The PDK used here is ASAP7 with modified .lib files: the timing, capacitance and power values were changed, while the .lef, .gds and wire RC files are unchanged. All results below are for the modified .lib, and differ from what the original PDK gives.

===== src/rtl/timer_bank_if.sv =====
// Bus-side connection of the multi-channel timer: processor strobes,
// address, write/read data and the combined interrupt request.
interface timer_bank_if #(
  parameter int BITS = 32
);
  logic            we;
  logic            re;
  logic [BITS-1:0] memAddr;
  logic [BITS-1:0] dataBusIn;
  logic [BITS-1:0] dataBusOut;
  logic            irq;

  modport master (
    output we, re, memAddr, dataBusIn,
    input  dataBusOut, irq
  );

  modport slave (
    input  we, re, memAddr, dataBusIn,
    output dataBusOut, irq
  );
endinterface


===== src/rtl/timer_bank.sv =====
// Multi-channel memory-mapped timer. NUM_CH independent channels, each
// with CNT / LIM / CTRL registers, share one tick prescaler. Each channel
// occupies 16 bytes starting at BASE. Reads are combinational and return
// zero when this block is not addressed, so the output can be OR-combined
// onto the shared bus.
module timer_bank #(
  parameter int              BITS        = 32,
  parameter int              NUM_CH      = 4,
  parameter logic [BITS-1:0] BASE        = 32'hF0000020,
  parameter int              TICK_CYCLES = 25000
) (
  input  logic        clk,
  input  logic        reset,
  timer_bank_if.slave bus
);

  localparam int            PW        = (TICK_CYCLES > 1) ? $clog2(TICK_CYCLES) : 1;
  localparam logic [PW-1:0] TICK_LAST = PW'(TICK_CYCLES - 1);

  // Prescaler and tick
  logic [PW-1:0] r_presc;
  logic          w_tick;

  assign w_tick = (r_presc == TICK_LAST);

  // Free-running prescaler; raises tick for one cycle per period.
  always_ff @(posedge clk) begin
    // NOTE: sequential state uses non-blocking assignments so every flop
    // samples the pre-edge values, regardless of statement order.
    if (!reset)      r_presc <= '0;
    else if (w_tick) r_presc <= '0;
    else             r_presc <= r_presc + PW'(1);
  end

  // Address decode: word-aligned offsets inside the populated channels only.
  // Addresses below BASE wrap to huge offsets and fail the range compare.
  logic [BITS-1:0] w_off;
  logic            w_dec;
  logic [2:0]      w_ch;
  logic [1:0]      w_reg;

  assign w_off = bus.memAddr - BASE;
  assign w_dec = (w_off < BITS'(16 * NUM_CH)) && (w_off[1:0] == 2'b00);
  assign w_ch  = w_off[6:4];
  assign w_reg = w_off[3:2];

  // Channel state
  logic [BITS-1:0]   r_cnt [NUM_CH];
  logic [BITS-1:0]   r_lim [NUM_CH];
  logic [NUM_CH-1:0] r_ready, r_ovf, r_en, r_os, r_ie;
  logic              r_irq;

  logic [NUM_CH-1:0] w_wr_cnt, w_wr_lim, w_wr_ctrl, w_clr_rdy, w_wrap;

  // Per-channel write strobes from the bus.
  always_comb begin
    // NOTE: every always_comb output gets a default first so no path
    // leaves it unassigned, which would infer a latch.
    w_wr_cnt  = '0;
    w_wr_lim  = '0;
    w_wr_ctrl = '0;
    w_clr_rdy = '0;
    for (int c = 0; c < NUM_CH; c++) begin
      if (bus.we && w_dec && (w_ch == 3'(c))) begin
        case (w_reg)
          2'd0:    w_wr_cnt[c]  = 1'b1;
          2'd1:    w_wr_lim[c]  = 1'b1;
          2'd2:    w_wr_ctrl[c] = 1'b1;
          default: ;
        endcase
      end
      w_clr_rdy[c] = w_wr_ctrl[c] && !bus.dataBusIn[0];
    end
  end

  // Wrap event: tick while enabled with CNT at LIM-1 or beyond. A CPU write
  // to CNT in the same cycle suppresses both the increment and the wrap.
  always_comb begin
    w_wrap = '0;
    for (int c = 0; c < NUM_CH; c++) begin
      w_wrap[c] = w_tick && r_en[c] && !w_wr_cnt[c] && (r_lim[c] != '0) &&
                  (r_cnt[c] >= r_lim[c] - BITS'(1));
    end
  end

  // Channel registers: CPU writes, counting, sticky status and irq.
  always_ff @(posedge clk) begin
    if (!reset) begin
      // NOTE: these are ordinary flops (not a RAM), so the whole bank is
      // cleared in one loop; a reset mid-count leaves no status behind.
      for (int c = 0; c < NUM_CH; c++) begin
        r_cnt[c]   <= '0;
        r_lim[c]   <= '0;
        r_ready[c] <= 1'b0;
        r_ovf[c]   <= 1'b0;
        r_en[c]    <= 1'b0;
        r_os[c]    <= 1'b0;
        r_ie[c]    <= 1'b0;
      end
      r_irq <= 1'b0;
    end else begin
      for (int c = 0; c < NUM_CH; c++) begin
        if (w_wr_cnt[c])              r_cnt[c] <= bus.dataBusIn;
        else if (w_wrap[c])           r_cnt[c] <= '0;
        else if (w_tick && r_en[c])   r_cnt[c] <= r_cnt[c] + BITS'(1);

        if (w_wr_lim[c]) r_lim[c] <= bus.dataBusIn;

        // Set beats clear; a clear coinciding with a wrap acts as an
        // acknowledge of the previous ready, so overflow is not raised.
        if (w_wrap[c])         r_ready[c] <= 1'b1;
        else if (w_clr_rdy[c]) r_ready[c] <= 1'b0;

        if (w_wrap[c]) begin
          if (r_ready[c] && !w_clr_rdy[c]) r_ovf[c] <= 1'b1;
        end else if (w_wr_ctrl[c] && !bus.dataBusIn[2]) begin
          r_ovf[c] <= 1'b0;
        end

        // CPU write of en wins over the one-shot self-disable.
        if (w_wr_ctrl[c]) begin
          r_en[c] <= bus.dataBusIn[4];
          r_os[c] <= bus.dataBusIn[5];
          r_ie[c] <= bus.dataBusIn[8];
        end else if (w_wrap[c] && r_os[c]) begin
          r_en[c] <= 1'b0;
        end
      end
      r_irq <= |(r_ready & r_ie);
    end
  end

  // Combinational read mux; zero unless this block is read.
  always_comb begin
    bus.dataBusOut = '0;
    if (bus.re && w_dec) begin
      for (int c = 0; c < NUM_CH; c++) begin
        if (w_ch == 3'(c)) begin
          case (w_reg)
            2'd0: bus.dataBusOut = r_cnt[c];
            2'd1: bus.dataBusOut = r_lim[c];
            2'd2: begin
              bus.dataBusOut[0] = r_ready[c];
              bus.dataBusOut[2] = r_ovf[c];
              bus.dataBusOut[4] = r_en[c];
              bus.dataBusOut[5] = r_os[c];
              bus.dataBusOut[8] = r_ie[c];
            end
            default: ;
          endcase
        end
      end
    end
  end

  assign bus.irq = r_irq;

endmodule


===== src/flat_wrapper.sv =====
// flat-port wrapper written by rule: the top's interface ports become plain ports
module timer_bank_flat 
#(
  parameter int              BITS        = 32,
  parameter int              NUM_CH      = 4,
  parameter logic [BITS-1:0] BASE        = 32'hF0000020,
  parameter int              TICK_CYCLES = 25000
)
  (clk, reset, bus_we, bus_re, bus_memAddr, bus_dataBusIn, bus_dataBusOut, bus_irq);
  timer_bank_if #(.BITS(BITS)) bus_i ();
  input  logic clk;
  input  logic reset;
  input wire logic [$bits(bus_i.we)-1:0] bus_we;
  input wire logic [$bits(bus_i.re)-1:0] bus_re;
  input wire logic [$bits(bus_i.memAddr)-1:0] bus_memAddr;
  input wire logic [$bits(bus_i.dataBusIn)-1:0] bus_dataBusIn;
  output wire logic [$bits(bus_i.dataBusOut)-1:0] bus_dataBusOut;
  output wire logic [$bits(bus_i.irq)-1:0] bus_irq;
  assign bus_i.we = bus_we;
  assign bus_i.re = bus_re;
  assign bus_i.memAddr = bus_memAddr;
  assign bus_i.dataBusIn = bus_dataBusIn;
  assign bus_dataBusOut = bus_i.dataBusOut;
  assign bus_irq = bus_i.irq;
  timer_bank #(.BITS(BITS), .NUM_CH(NUM_CH), .BASE(BASE), .TICK_CYCLES(TICK_CYCLES)) u_core (.clk(clk), .reset(reset), .bus(bus_i));
endmodule

===== config.mk =====
export PLATFORM = asap7
export DESIGN_NAME = timer_bank_flat
export DESIGN_NICKNAME = d
export VERILOG_FILES = /design/src/rtl/timer_bank_if.sv /design/src/rtl/timer_bank.sv /design/src/flat_wrapper.sv
export SDC_FILE = /design/constraint.sdc
export NUM_CORES = 1
export LEC_CHECK = 0
export ABC_AREA = 0
export BUFFER_PORTS_ARGS = -buffer_cell BUFx2_ASAP7_75t_R
export CAP_MARGIN = 10
export CORE_UTILIZATION = 45
export CORNER = TC
export DETAILED_ROUTE_END_ITERATION = 6
export PLACE_DENSITY_LB_ADDON = 0.3
export SYNTH_ARGS = -nofsm -noshare
export SYNTH_HDL_FRONTEND = slang
export SYNTH_SLANG_ARGS = --single-unit
export TC_NLDM_LIB_FILES = /design/modified/asap7sc7p5t_AO_RVT_TT_nldm_211120.lib /design/modified/asap7sc7p5t_INVBUF_RVT_TT_nldm_220122.lib /design/modified/asap7sc7p5t_OA_RVT_TT_nldm_211120.lib /design/modified/asap7sc7p5t_SIMPLE_RVT_TT_nldm_211120.lib /design/modified/asap7sc7p5t_SEQ_RVT_TT_nldm_220123.lib

===== constraint.sdc =====
# times in ps, capacitances in fF
create_clock -name clk -period 960 [get_ports clk]
set_clock_uncertainty 10 [all_clocks]
set_input_delay 48 -clock clk [delete_from_list [all_inputs] [get_ports clk]]
set_output_delay 48 -clock clk [all_outputs]
set_load 5 [all_outputs]

===== asap7_excerpts/config.mk =====
# Excerpt of asap7/config.mk
# A value set with ?= is a default, which the design's own settings replace.
export DONT_USE_CELLS          = *x1p*_ASAP7* *xp*_ASAP7*
export DONT_USE_CELLS          += SDF* ICG*
export IO_PLACER_H             ?= M4
export IO_PLACER_V             ?= M5
export PLACE_DENSITY ?= 0.60
export MIN_ROUTING_LAYER       ?= M2
export MIN_CLK_ROUTING_LAYER   ?= M4
export MAX_ROUTING_LAYER       ?= M7

===== asap7_excerpts/tech.lef =====
# Excerpt of asap7/lef/asap7_tech_1x_201209.lef
LAYER M1
  TYPE ROUTING ;
  DIRECTION VERTICAL ;
  PITCH 0.036 ;
  WIDTH 0.018 ;
END M1
LAYER M2
  TYPE ROUTING ;
  DIRECTION HORIZONTAL ;
  WIDTH 0.018 ;
  PITCH 0.045 0.036 ;
END M2
LAYER M3
  TYPE ROUTING ;
  DIRECTION VERTICAL ;
  PITCH 0.036 ;
  WIDTH 0.018 ;
END M3
LAYER M4
  TYPE ROUTING ;
  DIRECTION HORIZONTAL ;
  PITCH 0.048 ;
  WIDTH 0.024 ;
END M4
LAYER M5
  TYPE ROUTING ;
  DIRECTION VERTICAL ;
  PITCH 0.048 ;
  WIDTH 0.024 ;
END M5
LAYER M6
  TYPE ROUTING ;
  DIRECTION HORIZONTAL ;
  PITCH 0.064 ;
  WIDTH 0.032 ;
END M6
LAYER M7
  TYPE ROUTING ;
  DIRECTION VERTICAL ;
  PITCH 0.064 ;
  WIDTH 0.032 ;
  TYPE ROUTING ;
  DIRECTION VERTICAL ;
END M7
# Excerpt of asap7/lef/asap7sc7p5t_28_R_1x_220121a.lef
SITE asap7sc7p5t
  CLASS CORE ;
  SIZE 0.054 BY 0.270 ;
END asap7sc7p5t

===== asap7_excerpts/setRC.tcl =====
# Excerpt of asap7/setRC.tcl
# kohm/um and fF/um, for estimates until the routed wires are extracted.
set_layer_rc -layer M2 -resistance 4.62311E-02 -capacitance 1.84542E-01
set_layer_rc -layer M3 -resistance 3.63251E-02 -capacitance 1.53955E-01
set_layer_rc -layer M4 -resistance 2.03083E-02 -capacitance 1.89434E-01
set_layer_rc -layer M5 -resistance 1.93005E-02 -capacitance 1.71593E-01
set_layer_rc -layer M6 -resistance 1.18619E-02 -capacitance 1.76146E-01
set_layer_rc -layer M7 -resistance 1.25311E-02 -capacitance 1.47030E-01
set_wire_rc -signal -resistance 3.23151E-02 -capacitance 1.73323E-01
set_wire_rc -clock -resistance 5.13971E-02 -capacitance 1.44549E-01

===== asap7_excerpts/modified/cells.lib =====
/* modified .lib (not the original values) */
/* Excerpt of the modified library that the flow read. It holds, for a selection of cell families,
   the type with the most total area after synthesis of the first run. It also covers part of the
   worst setup path after layout of the first run. Some of that path's arcs have their delay table,
   with only the index points near the path's slews and loads. Where several tables fit an arc's
   edges, the slowest sets its delay; tables that set no delay on this path are left out. Further
   tables are examples, with their first few index points only. Units and nominal conditions, the
   same in each file, are given once. Everything else is left out. */
/* /design/modified/asap7sc7p5t_AO_RVT_TT_nldm_211120.lib (modified) */
library (asap7sc7p5t_AO_RVT_TT_nldm_211120) {
  delay_model : table_lookup;
  capacitive_load_unit (1,ff);
  leakage_power_unit : "1pW";
  time_unit : "1ps";
  voltage_unit : "1V";
  nom_voltage : 0.7;
  lu_table_template (delay_template_7x7_x1) {
    variable_1 : input_net_transition;
    variable_2 : total_output_net_capacitance;
  }
  power_lut_template (power_template_7x7_x1) {
    variable_1 : input_transition_time;
    variable_2 : total_output_net_capacitance;
  }
  cell (AO21x1_ASAP7_75t_R) {
    area : 0.08748;
    leakage_power () {
      value : 114.053;
    }
    pin (Y) {
      direction : output;
      function : "(A1 * A2) + (B)";
      internal_power () {
        related_pin : "B";
        when : "(!A1 * !A2)";
        rise_power (power_template_7x7_x1) {
          index_1 ("5, 10");
          index_2 ("0.72, 1.44, 2.88");
          values ( \
            "0.068729, 0.0714857, 0.0737426", \
            "0.0659002, 0.0685012, 0.070841" \
          );
        }
      }
    }
    pin (A1) {
      direction : input;
      capacitance : 0.622748;
    }
    pin (A2) {
      direction : input;
      capacitance : 0.638422;
    }
    pin (B) {
      direction : input;
      capacitance : 0.639225;
    }
  }
  cell (AO221x1_ASAP7_75t_R) {
    area : 0.1458;
    pin (Y) {
      direction : output;
      function : "(A1 * A2) + (B1 * B2) + (C)";
      timing () {
        related_pin : "A1";
        timing_sense : positive_unate;
        timing_type : combinational;
        when : "(A2 * B1 * !B2 * !C)";
        cell_fall (delay_template_7x7_x1) {
          index_1 ("10, 20");
          index_2 ("2.88, 5.76, 11.52");
          values ( \
            "56.1006, 70.684, 97.8584", \
            "59.0374, 73.6561, 100.813" \
          );
        }
      }
    }
    pin (A1) {
      direction : input;
      capacitance : 0.528539;
    }
    pin (A2) {
      direction : input;
      capacitance : 0.490119;
    }
    pin (B1) {
      direction : input;
      capacitance : 0.579976;
    }
    pin (B2) {
      direction : input;
      capacitance : 0.543148;
    }
    pin (C) {
      direction : input;
      capacitance : 0.539457;
    }
  }
  cell (AO222x2_ASAP7_75t_R) {
    area : 0.17496;
    pin (Y) {
      direction : output;
      function : "(A1 * A2) + (B1 * B2) + (C1 * C2)";
      timing () {
        related_pin : "A2";
        timing_sense : positive_unate;
        timing_type : combinational;
        when : "(A1 * B1 * !B2 * C1 * !C2)";
        cell_fall (delay_template_7x7_x1) {
          index_1 ("10, 20");
          index_2 ("1.44, 2.88");
          values ( \
            "63.7243, 70.0449", \
            "66.9101, 73.2065" \
          );
        }
      }
    }
    pin (A1) {
      direction : input;
      capacitance : 0.613714;
    }
    pin (A2) {
      direction : input;
      capacitance : 0.576426;
    }
    pin (B1) {
      direction : input;
      capacitance : 0.609726;
    }
    pin (B2) {
      direction : input;
      capacitance : 0.558932;
    }
    pin (C1) {
      direction : input;
      capacitance : 0.659841;
    }
    pin (C2) {
      direction : input;
      capacitance : 0.611281;
    }
  }
}
/* /design/modified/asap7sc7p5t_INVBUF_RVT_TT_nldm_220122.lib (modified) */
library (asap7sc7p5t_INVBUF_RVT_TT_nldm_211120) {
  lu_table_template (delay_template_7x7_x1) {
    variable_1 : input_net_transition;
    variable_2 : total_output_net_capacitance;
  }
  cell (BUFx2_ASAP7_75t_R) {
    area : 0.0729;
    leakage_power () {
      value : 73.67;
    }
    pin (Y) {
      direction : output;
      function : "A";
      timing () {
        related_pin : "A";
        timing_sense : positive_unate;
        timing_type : combinational;
        cell_rise (delay_template_7x7_x1) {
          index_1 ("5, 10, 20");
          index_2 ("1.44, 2.88");
          values ( \
            "21.938, 26.2332", \
            "24.2409, 28.4458", \
            "28.4259, 32.6592" \
          );
        }
      }
    }
    pin (A) {
      direction : input;
      capacitance : 0.657163;
    }
  }
  cell (INVx1_ASAP7_75t_R) {
    area : 0.04374;
    leakage_power () {
      value : 27.6258;
    }
    pin (Y) {
      direction : output;
      function : "!A";
      timing () {
        related_pin : "A";
        timing_sense : negative_unate;
        timing_type : combinational;
        cell_rise (delay_template_7x7_x1) {
          index_1 ("5, 10");
          index_2 ("0.72, 1.44");
          values ( \
            "5.94015, 8.46348", \
            "7.48145, 9.98967" \
          );
        }
      }
    }
    pin (A) {
      direction : input;
      capacitance : 0.762511;
    }
  }
}
/* /design/modified/asap7sc7p5t_OA_RVT_TT_nldm_211120.lib (modified) */
library (asap7sc7p5t_OA_RVT_TT_nldm_211120) {
  lu_table_template (delay_template_7x7_x1) {
    variable_1 : input_net_transition;
    variable_2 : total_output_net_capacitance;
  }
  cell (OA211x2_ASAP7_75t_R) {
    area : 0.11664;
    leakage_power () {
      value : 131.51;
    }
    pin (Y) {
      direction : output;
      function : "(A1 * B * C) + (A2 * B * C)";
    }
    pin (A1) {
      direction : input;
      capacitance : 0.541782;
    }
    pin (A2) {
      direction : input;
      capacitance : 0.573768;
    }
    pin (B) {
      direction : input;
      capacitance : 0.437131;
    }
    pin (C) {
      direction : input;
      capacitance : 0.448944;
    }
  }
  cell (OA21x2_ASAP7_75t_R) {
    area : 0.10206;
    pin (Y) {
      direction : output;
      function : "(A1 * B) + (A2 * B)";
      timing () {
        related_pin : "A2";
        timing_sense : positive_unate;
        timing_type : combinational;
        cell_fall (delay_template_7x7_x1) {
          index_1 ("80, 160");
          index_2 ("11.52, 23.04, 46.08");
          values ( \
            "69.2402, 90.2583, 131.543", \
            "83.3395, 104.519, 146.126" \
          );
        }
      }
    }
    pin (A1) {
      direction : input;
      capacitance : 0.615699;
    }
    pin (A2) {
      direction : input;
      capacitance : 0.649229;
    }
    pin (B) {
      direction : input;
      capacitance : 0.635646;
    }
  }
}
/* /design/modified/asap7sc7p5t_SIMPLE_RVT_TT_nldm_211120.lib (modified) */
library (asap7sc7p5t_SIMPLE_RVT_TT_nldm_211120) {
  lu_table_template (delay_template_7x7_x1) {
    variable_1 : input_net_transition;
    variable_2 : total_output_net_capacitance;
  }
  power_lut_template (power_template_7x7_x1) {
    variable_1 : input_transition_time;
    variable_2 : total_output_net_capacitance;
  }
  cell (AND3x1_ASAP7_75t_R) {
    area : 0.08748;
    leakage_power () {
      value : 77.5852;
    }
    pin (Y) {
      direction : output;
      function : "(A * B * C)";
    }
    pin (A) {
      direction : input;
      capacitance : 0.778477;
    }
    pin (B) {
      direction : input;
      capacitance : 0.72998;
    }
    pin (C) {
      direction : input;
      capacitance : 0.729023;
    }
  }
  cell (AND5x1_ASAP7_75t_R) {
    area : 0.11664;
    pin (Y) {
      direction : output;
      function : "(A * B * C * D * E)";
      timing () {
        related_pin : "B";
        timing_sense : positive_unate;
        timing_type : combinational;
        cell_rise (delay_template_7x7_x1) {
          index_1 ("40, 80");
          index_2 ("5.76, 11.52");
          values ( \
            "63.0433, 85.8835", \
            "70.182, 93.2346" \
          );
        }
      }
    }
    pin (A) {
      direction : input;
      capacitance : 0.680399;
    }
    pin (B) {
      direction : input;
      capacitance : 0.617314;
    }
    pin (C) {
      direction : input;
      capacitance : 0.616089;
    }
    pin (D) {
      direction : input;
      capacitance : 0.617988;
    }
    pin (E) {
      direction : input;
      capacitance : 0.666632;
    }
  }
  cell (MAJx2_ASAP7_75t_R) {
    area : 0.13122;
    leakage_power () {
      value : 123.884;
    }
    pin (Y) {
      direction : output;
      function : "(A * B) + (A * C) + (B * C)";
      timing () {
        related_pin : "A";
        timing_sense : positive_unate;
        timing_type : combinational;
        cell_rise (delay_template_7x7_x1) {
          index_1 ("5, 10, 20");
          index_2 ("1.44, 2.88");
          values ( \
            "30.093, 35.4329", \
            "32.1414, 37.4707", \
            "36.6333, 41.9418" \
          );
        }
      }
    }
    pin (A) {
      direction : input;
      capacitance : 0.687261;
    }
    pin (B) {
      direction : input;
      capacitance : 1.29687;
    }
    pin (C) {
      direction : input;
      capacitance : 1.10286;
    }
  }
  cell (NAND2x1_ASAP7_75t_R) {
    area : 0.08748;
    leakage_power () {
      value : 104.008;
    }
    pin (Y) {
      direction : output;
      function : "(!A) + (!B)";
      timing () {
        related_pin : "A";
        timing_sense : negative_unate;
        timing_type : combinational;
        cell_rise (delay_template_7x7_x1) {
          index_1 ("5, 10, 20");
          index_2 ("0.72, 1.44");
          values ( \
            "9.75447, 12.5408", \
            "11.3669, 14.2448", \
            "14.8057, 17.6292" \
          );
        }
      }
    }
    pin (A) {
      direction : input;
      capacitance : 0.930772;
    }
    pin (B) {
      direction : input;
      capacitance : 0.930911;
    }
  }
  cell (NOR2x1_ASAP7_75t_R) {
    area : 0.08748;
    leakage_power () {
      value : 77.139;
    }
    pin (Y) {
      direction : output;
      function : "(!A * !B)";
      timing () {
        related_pin : "A";
        timing_sense : negative_unate;
        timing_type : combinational;
        cell_rise (delay_template_7x7_x1) {
          index_1 ("5, 10, 20");
          index_2 ("0.72, 1.44, 2.88");
          values ( \
            "10.3507, 13.4797, 19.6439", \
            "12.0276, 15.1813, 21.3775", \
            "14.69, 18.1993, 24.4288" \
          );
        }
      }
    }
    pin (A) {
      direction : input;
      capacitance : 1.1816;
    }
    pin (B) {
      direction : input;
      capacitance : 1.20027;
    }
  }
  cell (OR3x1_ASAP7_75t_R) {
    area : 0.08748;
    leakage_power () {
      value : 60.2598;
    }
    pin (Y) {
      direction : output;
      function : "(A) + (B) + (C)";
    }
    pin (A) {
      direction : input;
      capacitance : 0.774877;
    }
    pin (B) {
      direction : input;
      capacitance : 0.724511;
    }
    pin (C) {
      direction : input;
      capacitance : 0.724886;
    }
  }
  cell (OR5x1_ASAP7_75t_R) {
    area : 0.11664;
    pin (Y) {
      direction : output;
      function : "(A) + (B) + (C) + (D) + (E)";
      timing () {
        related_pin : "E";
        timing_sense : positive_unate;
        timing_type : combinational;
        cell_fall (delay_template_7x7_x1) {
          index_1 ("5, 10, 20, 40");
          index_2 ("0.72, 1.44");
          values ( \
            "49.971, 54.9844", \
            "51.1831, 56.1561", \
            "53.2563, 58.235", \
            "56.8099, 61.8037" \
          );
        }
      }
    }
    pin (A) {
      direction : input;
      capacitance : 0.676826;
    }
    pin (B) {
      direction : input;
      capacitance : 0.615264;
    }
    pin (C) {
      direction : input;
      capacitance : 0.613088;
    }
    pin (D) {
      direction : input;
      capacitance : 0.613913;
    }
    pin (E) {
      direction : input;
      capacitance : 0.662787;
    }
  }
  cell (XNOR2x2_ASAP7_75t_R) {
    area : 0.16038;
    leakage_power () {
      value : 186.864;
    }
    pin (Y) {
      direction : output;
      function : "(A * B) + (!A * !B)";
      timing () {
        related_pin : "B";
        timing_sense : negative_unate;
        timing_type : combinational;
        when : "!A";
        cell_fall (delay_template_7x7_x1) {
          index_1 ("10, 20");
          index_2 ("1.44, 2.88, 5.76");
          values ( \
            "44.5164, 49.042, 56.4753", \
            "47.7978, 52.3538, 59.7771" \
          );
        }
      }
      internal_power () {
        related_pin : "B";
        when : "!A";
        rise_power (power_template_7x7_x1) {
          index_1 ("5, 10");
          index_2 ("1.44, 2.88");
          values ( \
            "0.39665, 0.402998", \
            "0.393443, 0.399528" \
          );
        }
      }
    }
    pin (A) {
      direction : input;
      capacitance : 0.933749;
    }
    pin (B) {
      direction : input;
      capacitance : 0.902734;
    }
  }
}
/* /design/modified/asap7sc7p5t_SEQ_RVT_TT_nldm_220123.lib (modified) */
library (asap7sc7p5t_SEQ_RVT_TT_nldm_220123) {
  lu_table_template (delay_template_7x7) {
    variable_1 : input_net_transition;
    variable_2 : total_output_net_capacitance;
  }
  power_lut_template (passive_power_template_7x1) {
    variable_1 : input_transition_time;
  }
  cell (DFFHQNx1_ASAP7_75t_R) {
    area : 0.2916;
    leakage_power () {
      value : 229.737;
    }
    pin (QN) {
      direction : output;
      function : "IQN";
      timing () {
        related_pin : "CLK";
        timing_sense : non_unate;
        timing_type : rising_edge;
        cell_rise (delay_template_7x7) {
          index_1 ("10, 20, 40, 80");
          index_2 ("2.88, 5.76, 11.52, 23.04");
          values ( \
            "74.3276, 90.4277, 119.026, 174.259", \
            "78.2708, 94.3721, 122.97, 178.209", \
            "84.8153, 100.911, 129.526, 184.745", \
            "93.8091, 109.911, 138.518, 193.742" \
          );
        }
      }
    }
    pin (CLK) {
      direction : input;
      capacitance : 0.52221;
      internal_power () {
        when : "(!D * !QN)";
        fall_power (passive_power_template_7x1) {
          index_1 ("5, 10, 20");
          values ( \
            "0.545145, 0.541885, 0.536281" \
          );
        }
      }
    }
    pin (D) {
      direction : input;
      capacitance : 0.614704;
    }
    ff (IQN,IQNN) {
      clocked_on : "CLK";
      next_state : "!D";
    }
  }
}

The following results are with the modified .lib, not the original.
## Cells and area after synthesis of the first run, for the excerpt's cell types

Instances and area:

| cell type | number | area (um^2) |
|---|---|---|
| DFFHQNx1 | 292 | 85.147 |
| AO21x1 | 339 | 29.656 |
| XNOR2x2 | 158 | 25.340 |
| AND3x1 | 237 | 20.733 |
| OA211x2 | 167 | 19.479 |
| NAND2x1 | 194 | 16.971 |
| BUFx2 | 201 | 14.653 |
| INVx1 | 316 | 13.822 |
| OA21x2 | 96 | 9.798 |
| OR3x1 | 102 | 8.923 |
| NOR2x1 | 93 | 8.136 |
| AO221x1 | 23 | 3.353 |
| AND5x1 | 27 | 3.149 |
| OR5x1 | 25 | 2.916 |
| MAJx2 | 16 | 2.100 |
| AO222x2 | 3 | 0.525 |
| other types (27) | 757 | 86.984 |
| all cells | 3046 | 351.684 |

## Worst setup path after layout of the first run, arc by arc

Extracted parasitics: loads include the wires, and delays are computed at the effective capacitance, not at the whole load.

- Kind: register to register
- Launch clock arrival: 121.4 ps

Arcs:

| cell type | arc | edges | input wire delay (ps) | input slew (ps) | fanout | load capacitance (fF) | arc delay (ps) |
|---|---|---|---|---|---|---|---|
| DFFHQNx1 | CLK -> QN | rise -> rise | 0.0 | 24.8 | 7 | 5.85 | 96.3 |
| AND5x1 | B -> Y | rise -> rise | 0.2 | 76.0 | 5 | 4.94 | 65.9 |
| AND4x1 | C -> Y | rise -> rise | 0.8 | 52.8 | 11 | 10.57 | 74.9 |
| AND4x1 | C -> Y | rise -> rise | 4.3 | 104.4 | 1 | 1.06 | 43.5 |
| XNOR2x2 | B -> Y | rise -> fall | 0.1 | 18.4 | 2 | 2.20 | 49.6 |
| AO222x2 | A2 -> Y | fall -> fall | 0.2 | 19.2 | 1 | 0.94 | 64.4 |
| OR2x2 | B -> Y | fall -> fall | 0.1 | 21.3 | 3 | 2.50 | 33.2 |
| OR5x1 | E -> Y | fall -> fall | 0.2 | 17.0 | 1 | 0.69 | 52.4 |
| AO221x1 | C -> Y | fall -> fall | 0.1 | 17.1 | 1 | 0.71 | 45.8 |
| AO221x1 | A1 -> Y | fall -> fall | 0.1 | 16.9 | 12 | 8.95 | 87.2 |
| OA21x2 | A2 -> Y | fall -> fall | 1.0 | 99.0 | 38 | 28.97 | 99.2 |
| AO32x1 | A2 -> Y | fall -> fall | 10.8 | 129.5 | 1 | 0.66 | 73.2 |
| AO32x1 | A3 -> Y | fall -> fall | 0.0 | 19.2 | 1 | 0.77 | 48.2 |

- Arrival: 973.1 ps
- Data required time: 1064.4 ps
- Setup slack: 91.3 ps

The following results are with the modified .lib, not the original.
==> impl_metrics.ini, run 1 <==
[run_status]
run_status = complete, but fails checks
failed_checks = slew limit

[cells_and_area]
share_of_cells_above_drive_strength_1_pct = 32.3
area_delta_synth_final_pct = 3.88
num-fill-cells = 3980
finalNonFillerCells = 3312
diodes = 0
final_net_count = 3113
final_util_pct = 47.1
final_area_um2 = 365

[floorplanning]
dieHeight_um = 30.0
floorplan.io_pins = 101
floorplan.initialDensity_pct = 45.3
fp.dieArea_um2 = 897
core_area_um2 = 776
fp.dieW_um = 30.0
placement_rows = 103

[sta]
timing.final.max_slew_violations = 70
setup_viol_count_final = 0
max_slew.worst_pin.slew_ps = 369
finalHoldViolations = 0
relSlewSlack_pct = -15.2
setup_total_negative_slack_ps = 0
rsz0062_at_grt = no
finalWorstPathRequiredPeriod_ps = 869
layout_setup_ws_ps = 91.3
min_period_over_period_pct = 90.5
max_clock_freq_mhz = 1150

[power]
leakagePower_nw = 322
cellPowerDensity_mw_per_mm2 = 1880
vdd.ir_drop.worst_mv = 1.26

[setup_path]
critPathLaunch = u_core.r_lim[2][1]
path_max_fanout = 38
cp-start-kind = flip-flop
crit_required_ps = 1064
ff2ff_setup_slack_ps = 91
crit_type = flip-flop to flip-flop
crit-reg2reg-launch = u_core.r_lim[2][1]
timing.critical_path.to_type = flip-flop
cp_data_arrival_time_ps = 973

[route]
route.antenna.remaining_nets = 0
viasPerCell = 9.13
wl_per_cell_um = 3.05
post-route-drc-count = 0
vias = 30240
first_pass_iters = 5
postRouteWirelength_um = 10100
detailedRoute.firstIterationViolations = 833

[place]
post_dp_cell_area_um2 = 353
detail_placement_hpwl_um = 7320
gp_congestion = 0.631
dp_cells = 3214
placement.io_buffers = 100
place_worst_setup_slack_ps = 115

[logic_synthesis]
postSynthAreaPerCell_um2 = 0.115
synth.ff_latch_count = 292
synthesis.instances = 3046
mappedNetlistNets = 3114
synth_cell_types = 43
post_synth_design_cell_area_um2 = 352
synth.yosys.seq_area_share_pct = 24.2
yosys_warnings = 1
ys_dominant_reg_cell = DFFHQNx1
async_reset_ff_share_pct = 0

[grt]
first_global_vias = 25739
globalRouteTotalUtil_pct = 12.9
maximum_number_of_pins_on_one_net_before_global_route_repair = 101
grt_first_pass_wirelength_um = 14800
globalRoute.totalOverflow = 0

[cts]
cts_buffer_depth = 3
tritoncts.num_buffers = 17
clk_latency_ps = 126
cts_tree = built
clock-root-buffer = BUFx8
post_cts_resized = 0
clkTransAtPathRegs_ps = 25
cts_htree_levels = 1
clock-sinks = 292

[min_path]
hold_path_startpoint = bus_dataBusIn[15]
min_path_type = input pin to flip-flop

[flow_run]
max-cap-violations = 0
-- cell usage after synthesis, types with 3 or more instances --
cell type  count  share of area (%)
AND2x2       144                3.6
AND3x1       237                5.9
AND4x1        71                2.1
AND5x1        27               0.90
AO211x2        4               0.27
AO21x1       339                8.4
AO221x1       23               0.95
AO222x2        3               0.15
AO22x1        50                1.9
AO31x2         9               0.60
AO32x1       100                3.3
AO33x2         8               0.33
AOI211x1       7               0.35
AOI21x1       27               0.90
AOI221x1       4               0.23
AOI22x1        7               0.29
BUFx2        201                4.2
BUFx3          6               0.15
DFFHQNx1     292                 24
INVx1        316                3.9
MAJx2         16               0.60
NAND2x1      194                4.8
NAND3x1        6               0.27
NOR2x1        93                2.3
NOR3x1         9               0.41
OA211x2      167                5.5
OA21x2        96                2.8
OA22x2        39                1.6
OA31x2         4               0.25
OAI21x1       37                1.2
OAI22x1       31                1.3
OR2x2         94                2.3
OR3x1        102                2.5
OR4x1         70                2.0
OR5x1         25               0.83
XNOR2x2      158                7.2
XOR2x2        22                1.0
-- worst paths after layout --
kind,endpoint,cells past startpoint
worst max-delay path,u_core.r_cnt[2][4],12
worst min-delay path,u_core.r_lim[1][15],3
worst max register to register,u_core.r_cnt[2][4],12
worst min register to register,u_core.r_presc[2],2
-- cells in the final DEF (no fill, tap or decap), types with 5 or more instances in the layout --
master    instances
AO21x1          339
INVx1           315
DFFHQNx1        292
AND3x1          237
NAND2x1         194
BUFx2           169
OA211x2         167
XNOR2x2         158
AND2x2          144
OR3x1           102
AO32x1          100
OA21x2           96
OR2x2            94
NOR2x1           93
AND4x1           71
OR4x1            70
AO22x1           50
OA22x2           39
OAI21x1          37
OAI22x1          31
AND5x1           27
AOI21x1          27
OR5x1            25
AO221x1          23
XOR2x2           22
MAJx2            16
BUFx3            15
BUFx16f          14
NOR3x1            9
AO31x2            9
AO33x2            8
AOI211x1          7
AOI22x1           7
NAND3x1           6
BUFx8             5
-- report_power, final --
part | total [mW] | internal (mW) | leakage, nW | switching (mW)
clock network | 0.285 | 0.136 | 5.70 | 0.149
logic | 0.0621 | 0.0212 | 252 | 0.0407
registers | 0.341 | 0.340 | 63.9 | 0.000897
total | 0.688 | 0.497 | 322 | 0.190
-- routing by layer --
metal  wire length, um  vias to the layer above  global-route usage [%]
M1                   -                    11001                       -
M2                3750                    16708                    31.0
M3                4930                     2327                    26.6
M4                1160                      202                    2.68
M5                 273                        2                    2.24
M6                   1                        0                       0
M7                   0                        -                       0
-- through the flow --
stage	hold slack [ps]	total power, mW
final	1.99	0.688
after global routing	2.03	0.699
after CTS	0.149	0.687
after detailed placement	71.5	0.411
after global placement	68.8	0.411
after floorplan	52.7	0.395
-- cells by family (layout without fill, tap and decap cells) --
family | Yosys count | in the layout | share of synthesized area (%)
adders and majority gates | 16 | 16 | 0.597
AOI/OAI and AO/OA | 959 | 959 | 30.6
xor gates and xnor gates | 182 | 182 | 8.31
buffers and inverters | 523 | 531 | 8.25
and+or+nand+nor | 1074 | 1074 | 28.1
DFF | 292 | 292 | 24.2
-- state kept, by name, summed over array words and instances, names as in the netlist --
| signal | cells |
|---|---|
| u_core.r_cnt | 128 |
| u_core.r_lim | 128 |
| u_core.r_presc | 15 |
| u_core.r_en | 4 |
| u_core.r_ie | 4 |
| u_core.r_os | 4 |
| u_core.r_ovf | 4 |
| u_core.r_ready | 4 |
| u_core.bus.irq | 1 |
-- critical path, cell delays in order (launching register included) --
cell	delay [ps]
DFFHQNx1	96
AND5x1	66
AND4x1	75
AND4x1	44
XNOR2x2	50
AO222x2	64
OR2x2	33
OR5x1	52
AO221x1	46
AO221x1	87
OA21x2	99
AO32x1	73
AO32x1	48
-- cell type report --
class / count / area [um2] / share of cell area, %
Clock buffer: 24 / 6.52 / 1.78
Sequential cell: 292 / 85.1 / 23.3
Timing Repair Buffer: 187 / 14.2 / 3.88
Multi-Input combinational cell: 2231 / 238 / 65.0
Tap cell: 258 / 7.52 / 2.06
Clock inverter: 4 / 0.583 / 0.160
Inverter: 316 / 13.9 / 3.80
-- what timing repair did --
action	in CTS	in global routing
endpoints found under the hold margin	169	5
setup buffers	0	0
endpoints found under the setup margin	0	0
hold buffers	66	4
Note: power is estimated with default switching activity, not from simulation.
==> inputs of run 2 (changes only) <==
Settings changed: PLACE_DENSITY set to 0.6, PLACE_DENSITY_LB_ADDON 0.3 to not set.
The following results are with the modified .lib, not the original.
==> impl_metrics.ini, run 2 (synthesis gave the netlist of run 1 again) <==
[run_status]
run_status = finished, final reports clean

[cells_and_area]
share_of_cells_above_drive_strength_1_pct = 32.5
final_util_pct = 47.2
mostFrequentLayoutCell = AO21x1
finalNonFillerCells = 3323
sequential_cell_area_um2 = 85.1
registers_with_the_most_flip_flops = u_core.r_cnt x128, u_core.r_lim x128, u_core.r_presc x15
num-fill-cells = 4093
final_net_count = 3121
multiInputGateArea_um2 = 238
area_delta_synth_final_pct = 4.20
most-common-layout-cells = AO21x1 (339), INVx1 (315), DFFHQNx1 (292)
diodes = 0
final_area_um2 = 366

[cts]
cts_htree_levels = 1
clkTransAtPathRegs_ps = 24
clock-sinks = 292
cts_buffer_depth = 3
post_cts_resized = 0
clk_latency_ps = 128
clock-root-buffer = BUFx8
tritoncts.num_buffers = 18
cts_tree = built

[setup_path]
reg_to_reg_critical_path_endpoint = u_core.r_cnt[2][7]
crit_required_ps = 1063
cp_slowest_stage_delay_ps = 97
cp_num_buf_inv = 0
crit-reg2reg-launch = u_core.r_lim[2][1]
cp_data_arrival_time_ps = 984
ff2ff_setup_slack_ps = 79
critPathSlowestCell = OA21x2
path_max_fanout = 38
critical_path.top_delay_family = compound AO/OA/AOI/OAI gates
crit_type = flip-flop to flip-flop
worst_r2r_path_depth = 12
cp-start-kind = flip-flop
crit_chain = AND5x1 -> AND4x1 -> AND4x1 -> XNOR2x2 -> AO222x2 -> OR2x2 -> OR5x1 -> AO221x1 -> AO221x1 -> OA21x2 -> AO32x1 -> AO32x1
timing.critical_path.to_type = flip-flop

[floorplanning]
floorplan.io_pins = 101
fp.dieArea_um2 = 897
fp.dieW_um = 30.0
core_area_um2 = 776
dieHeight_um = 30.0
placement_rows = 103
floorplan.initialDensity_pct = 45.3

[power]
leakagePower_nw = 323
vdd.ir_drop.worst_mv = 1.52
cellPowerDensity_mw_per_mm2 = 1940

[sta]
rsz0062_at_grt = no
finalHoldViolations = 0
timing.final.max_slew_violations = 0
min_period_over_period_pct = 91.8
setup_viol_count_final = 0
relSlewSlack_pct = 3.80
max_slew.worst_pin.slew_ps = 308
max_clock_freq_mhz = 1140
finalWorstPathRequiredPeriod_ps = 881
setup_total_negative_slack_ps = 0

[grt]
maximum_number_of_pins_on_one_net_before_global_route_repair = 78
globalRouteTotalUtil_pct = 13.6
globalRoute.totalOverflow = 0
grt_first_pass_wirelength_um = 15300
first_global_vias = 25646

[route]
route.antenna.remaining_nets = 0
wirelength_m2_um = 3980
m3_length_um = 5270
post-route-drc-count = 0
route.top_layer_used = M7
first_pass_iters = 6
detailedRoute.firstIterationViolations = 740
m4_wire_length_um = 1070
viasPerCell = 9.14
wl_per_cell_um = 3.19
vias = 30377
postRouteWirelength_um = 10600

[flow_run]
max-cap-violations = 0

[min_path]
hold_path_startpoint = bus_dataBusIn[23]
number_of_cells_traversed_by_the_worst_hold_path = 3
min_delay_worst_endpoint = u_core.r_lim[0][23]
min_path_type = input pin to flip-flop

[place]
placement.io_buffers = 100
post_dp_cell_area_um2 = 353
dp_cells = 3216
detail_placement_hpwl_um = 7500
gp_congestion = 0.612
run 2: worst max path at each step:
stage,from,to,slack (ps),depth (start not counted)
floorplan,u_core.r_lim[2][1],u_core.r_cnt[2][30],212,15
global placement,u_core.r_lim[2][1],u_core.r_cnt[2][7],123,12
detailed placement,u_core.r_lim[2][1],u_core.r_cnt[2][9],110,12
CTS,u_core.r_lim[2][1],u_core.r_cnt[2][9],99,12
global route,u_core.r_lim[2][1],u_core.r_cnt[2][6],68,12
finish,u_core.r_lim[2][1],u_core.r_cnt[2][7],79,12
run 2: worst min-delay path: stages:
cell    delay (ps)
BUFx2           19
BUFx2           40
AO21x1          45
run 2: final cells by class:
type,instances,area share (%)
well taps,258,2.05
flip-flops and latches,292,23.2
repair buffers,194,4.00
clock buffers,27,1.99
clock inverters,5,0.111
multi-input cells,2231,64.8
inverters,316,3.78
run 2: power breakdown:
group | switching [mW] | internal (mW)
Clock | 0.155 | 0.152
Combinational | 0.0420 | 0.0212
Sequential | 0.000897 | 0.340
run 2: timing repair:
action / 4_1_cts / 5_1_grt
setup buffers: 0 / 0
hold buffers: 73 / 2
endpoints found under the hold margin: 178 / 3
run 2: stage by stage:
step	hold slack [ps]	setup slack, ps	power, mW
5_1_grt	0.838	68.1	0.726
4_1_cts	0.0604	98.6	0.712
3_3_place_gp	68.9	123	0.412
2_1_floorplan	52.7	212	0.395
3_5_place_dp	71.2	110	0.412
6_report	1.81	79.1	0.712
run 2: metal layers:
layer | vias up | track usage, %
M7 | - | 0
M3 | 2092 | 28.7
M6 | 3 | 0
M5 | 5 | 2.38
M2 | 17077 | 31.8
M1 | 11020 | -
M4 | 180 | 2.62
==> inputs of run 3 (changes only) <==
Settings changed: RECOVER_POWER set to 25.
The following results are with the modified .lib, not the original.
==> impl_metrics.ini, run 3 (synthesis gave the netlist of run 1 again) <==
[cells_and_area]
final_area_um2 = 366
registers_with_the_most_flip_flops = u_core.r_cnt x128, u_core.r_lim x128, u_core.r_presc x15
final_util_pct = 47.2
mostFrequentLayoutCell = AO21x1
finalNonFillerCells = 3323
multiInputGateArea_um2 = 238
area_delta_synth_final_pct = 4.16
share_of_cells_above_drive_strength_1_pct = 32.5
sequential_cell_area_um2 = 85.1
num-fill-cells = 4093
diodes = 0
most-common-layout-cells = AO21x1 (339), INVx1 (315), DFFHQNx1 (292)
final_net_count = 3121

[setup_path]
crit_required_ps = 1063
path_max_fanout = 38
timing.critical_path.to_type = flip-flop
cp_slowest_stage_delay_ps = 97
critPathSlowestCell = OA21x2
crit_chain = AND5x1 -> AND4x1 -> AND4x1 -> XNOR2x2 -> AO222x2 -> OR2x2 -> OR5x1 -> AO221x1 -> AO221x1 -> OA21x2 -> AO32x1 -> AO32x1
cp-start-kind = flip-flop
cp_data_arrival_time_ps = 984
ff2ff_setup_slack_ps = 79
crit_type = flip-flop to flip-flop

[cts]
clock-sinks = 292
clock-root-buffer = BUFx8
cts_htree_levels = 1
cts_tree = built
clk_latency_ps = 128
clkTransAtPathRegs_ps = 24
cts_buffer_depth = 3
post_cts_resized = 0
tritoncts.num_buffers = 18

[floorplanning]
core_area_um2 = 776
floorplan.io_pins = 101
placement_rows = 103
dieHeight_um = 30.0
fp.dieArea_um2 = 897
fp.dieW_um = 30.0
floorplan.initialDensity_pct = 45.3

[place]
dp_cells = 3216
placement.io_buffers = 100
post_dp_cell_area_um2 = 353
gp_congestion = 0.612
detail_placement_hpwl_um = 7500

[run_status]
run_status = finished, final reports clean

[sta]
max_clock_freq_mhz = 1130
rsz0062_at_grt = no
max_slew.worst_pin.slew_ps = 314
setup_viol_count_final = 0
setup_total_negative_slack_ps = 0
timing.final.max_slew_violations = 0
relSlewSlack_pct = 1.84
min_period_over_period_pct = 91.8
finalHoldViolations = 0
finalWorstPathRequiredPeriod_ps = 881

[grt]
first_global_vias = 25646
grt_first_pass_wirelength_um = 15300
maximum_number_of_pins_on_one_net_before_global_route_repair = 78
globalRoute.totalOverflow = 0
globalRouteTotalUtil_pct = 13.6

[min_path]
min_path_type = input pin to flip-flop

[route]
detailedRoute.firstIterationViolations = 743
wl_per_cell_um = 3.19
vias = 30408
postRouteWirelength_um = 10600
viasPerCell = 9.15
route.antenna.remaining_nets = 0
first_pass_iters = 6
post-route-drc-count = 0

[power]
leakagePower_nw = 322
cellPowerDensity_mw_per_mm2 = 1940
vdd.ir_drop.worst_mv = 1.52
finalPower_mw = 0.712

[flow_run]
max-cap-violations = 0
==> run 3: cell count changes in the layout (fill, tap and decap cells not counted) <==
cell,delta
BUFx8,-1
BUFx3,-1
BUFx2,+2
==> run 3: worst paths after layout <==
path,start,to,cells after the start
setup / recovery,u_core.r_lim[2][1],u_core.r_cnt[2][7],12
hold / removal,bus_dataBusIn[23],u_core.r_lim[0][23],3
setup reg to reg,u_core.r_lim[2][1],u_core.r_cnt[2][7],12
hold reg to reg,u_core.r_presc[2],u_core.r_presc[2],2
==> run 3: report_power, final <==
group | switching [mW] | internal [mW]
Sequential | 0.000899 | 0.340
Clock | 0.155 | 0.152
Combinational | 0.0420 | 0.0211
==> run 3: repair_timing <==
item	4_1_cts	5_1_grt
hold endpoints to repair	178	3
hold buffers	73	2
setup buffers	0	0
==> run 3: layout make-up <==
class,instances,share of cell area [%]
Clock inverter,5,0.111
Multi-Input combinational cell,2231,64.8
Sequential cell,292,23.2
Timing Repair Buffer,194,3.97
Tap cell,258,2.05
Clock buffer,27,1.99
Inverter,316,3.79
==> run 3: per-layer routing <==
| layer | vias up | routed length [um] | GRT usage, % |
|---|---|---|---|
| M2 | 17101 | 3990 | 31.8 |
| M5 | 5 | 278 | 2.38 |
| M6 | 3 | 0 | 0 |
| M7 | - | 5 | 0 |
| M1 | 11020 | - | - |
| M4 | 182 | 1070 | 2.62 |
| M3 | 2097 | 5270 | 28.7 |
==> run 3: critical path, delay by kind of cell (launching register included) <==
family	cells	cell delay, ps
DFF	1	96
xor gates and xnor gates	1	49
AOI/OAI and AO/OA	6	418
and+or+nand+nor	5	272
==> run 3: through the flow <==
stage,hold WS [ps],setup WS (ps)
after floorplan,52.7,212
after global placement,68.9,123
after detailed placement,71.2,110
after CTS,0.0604,98.6
after global routing,0.838,68.1
final,1.79,78.7
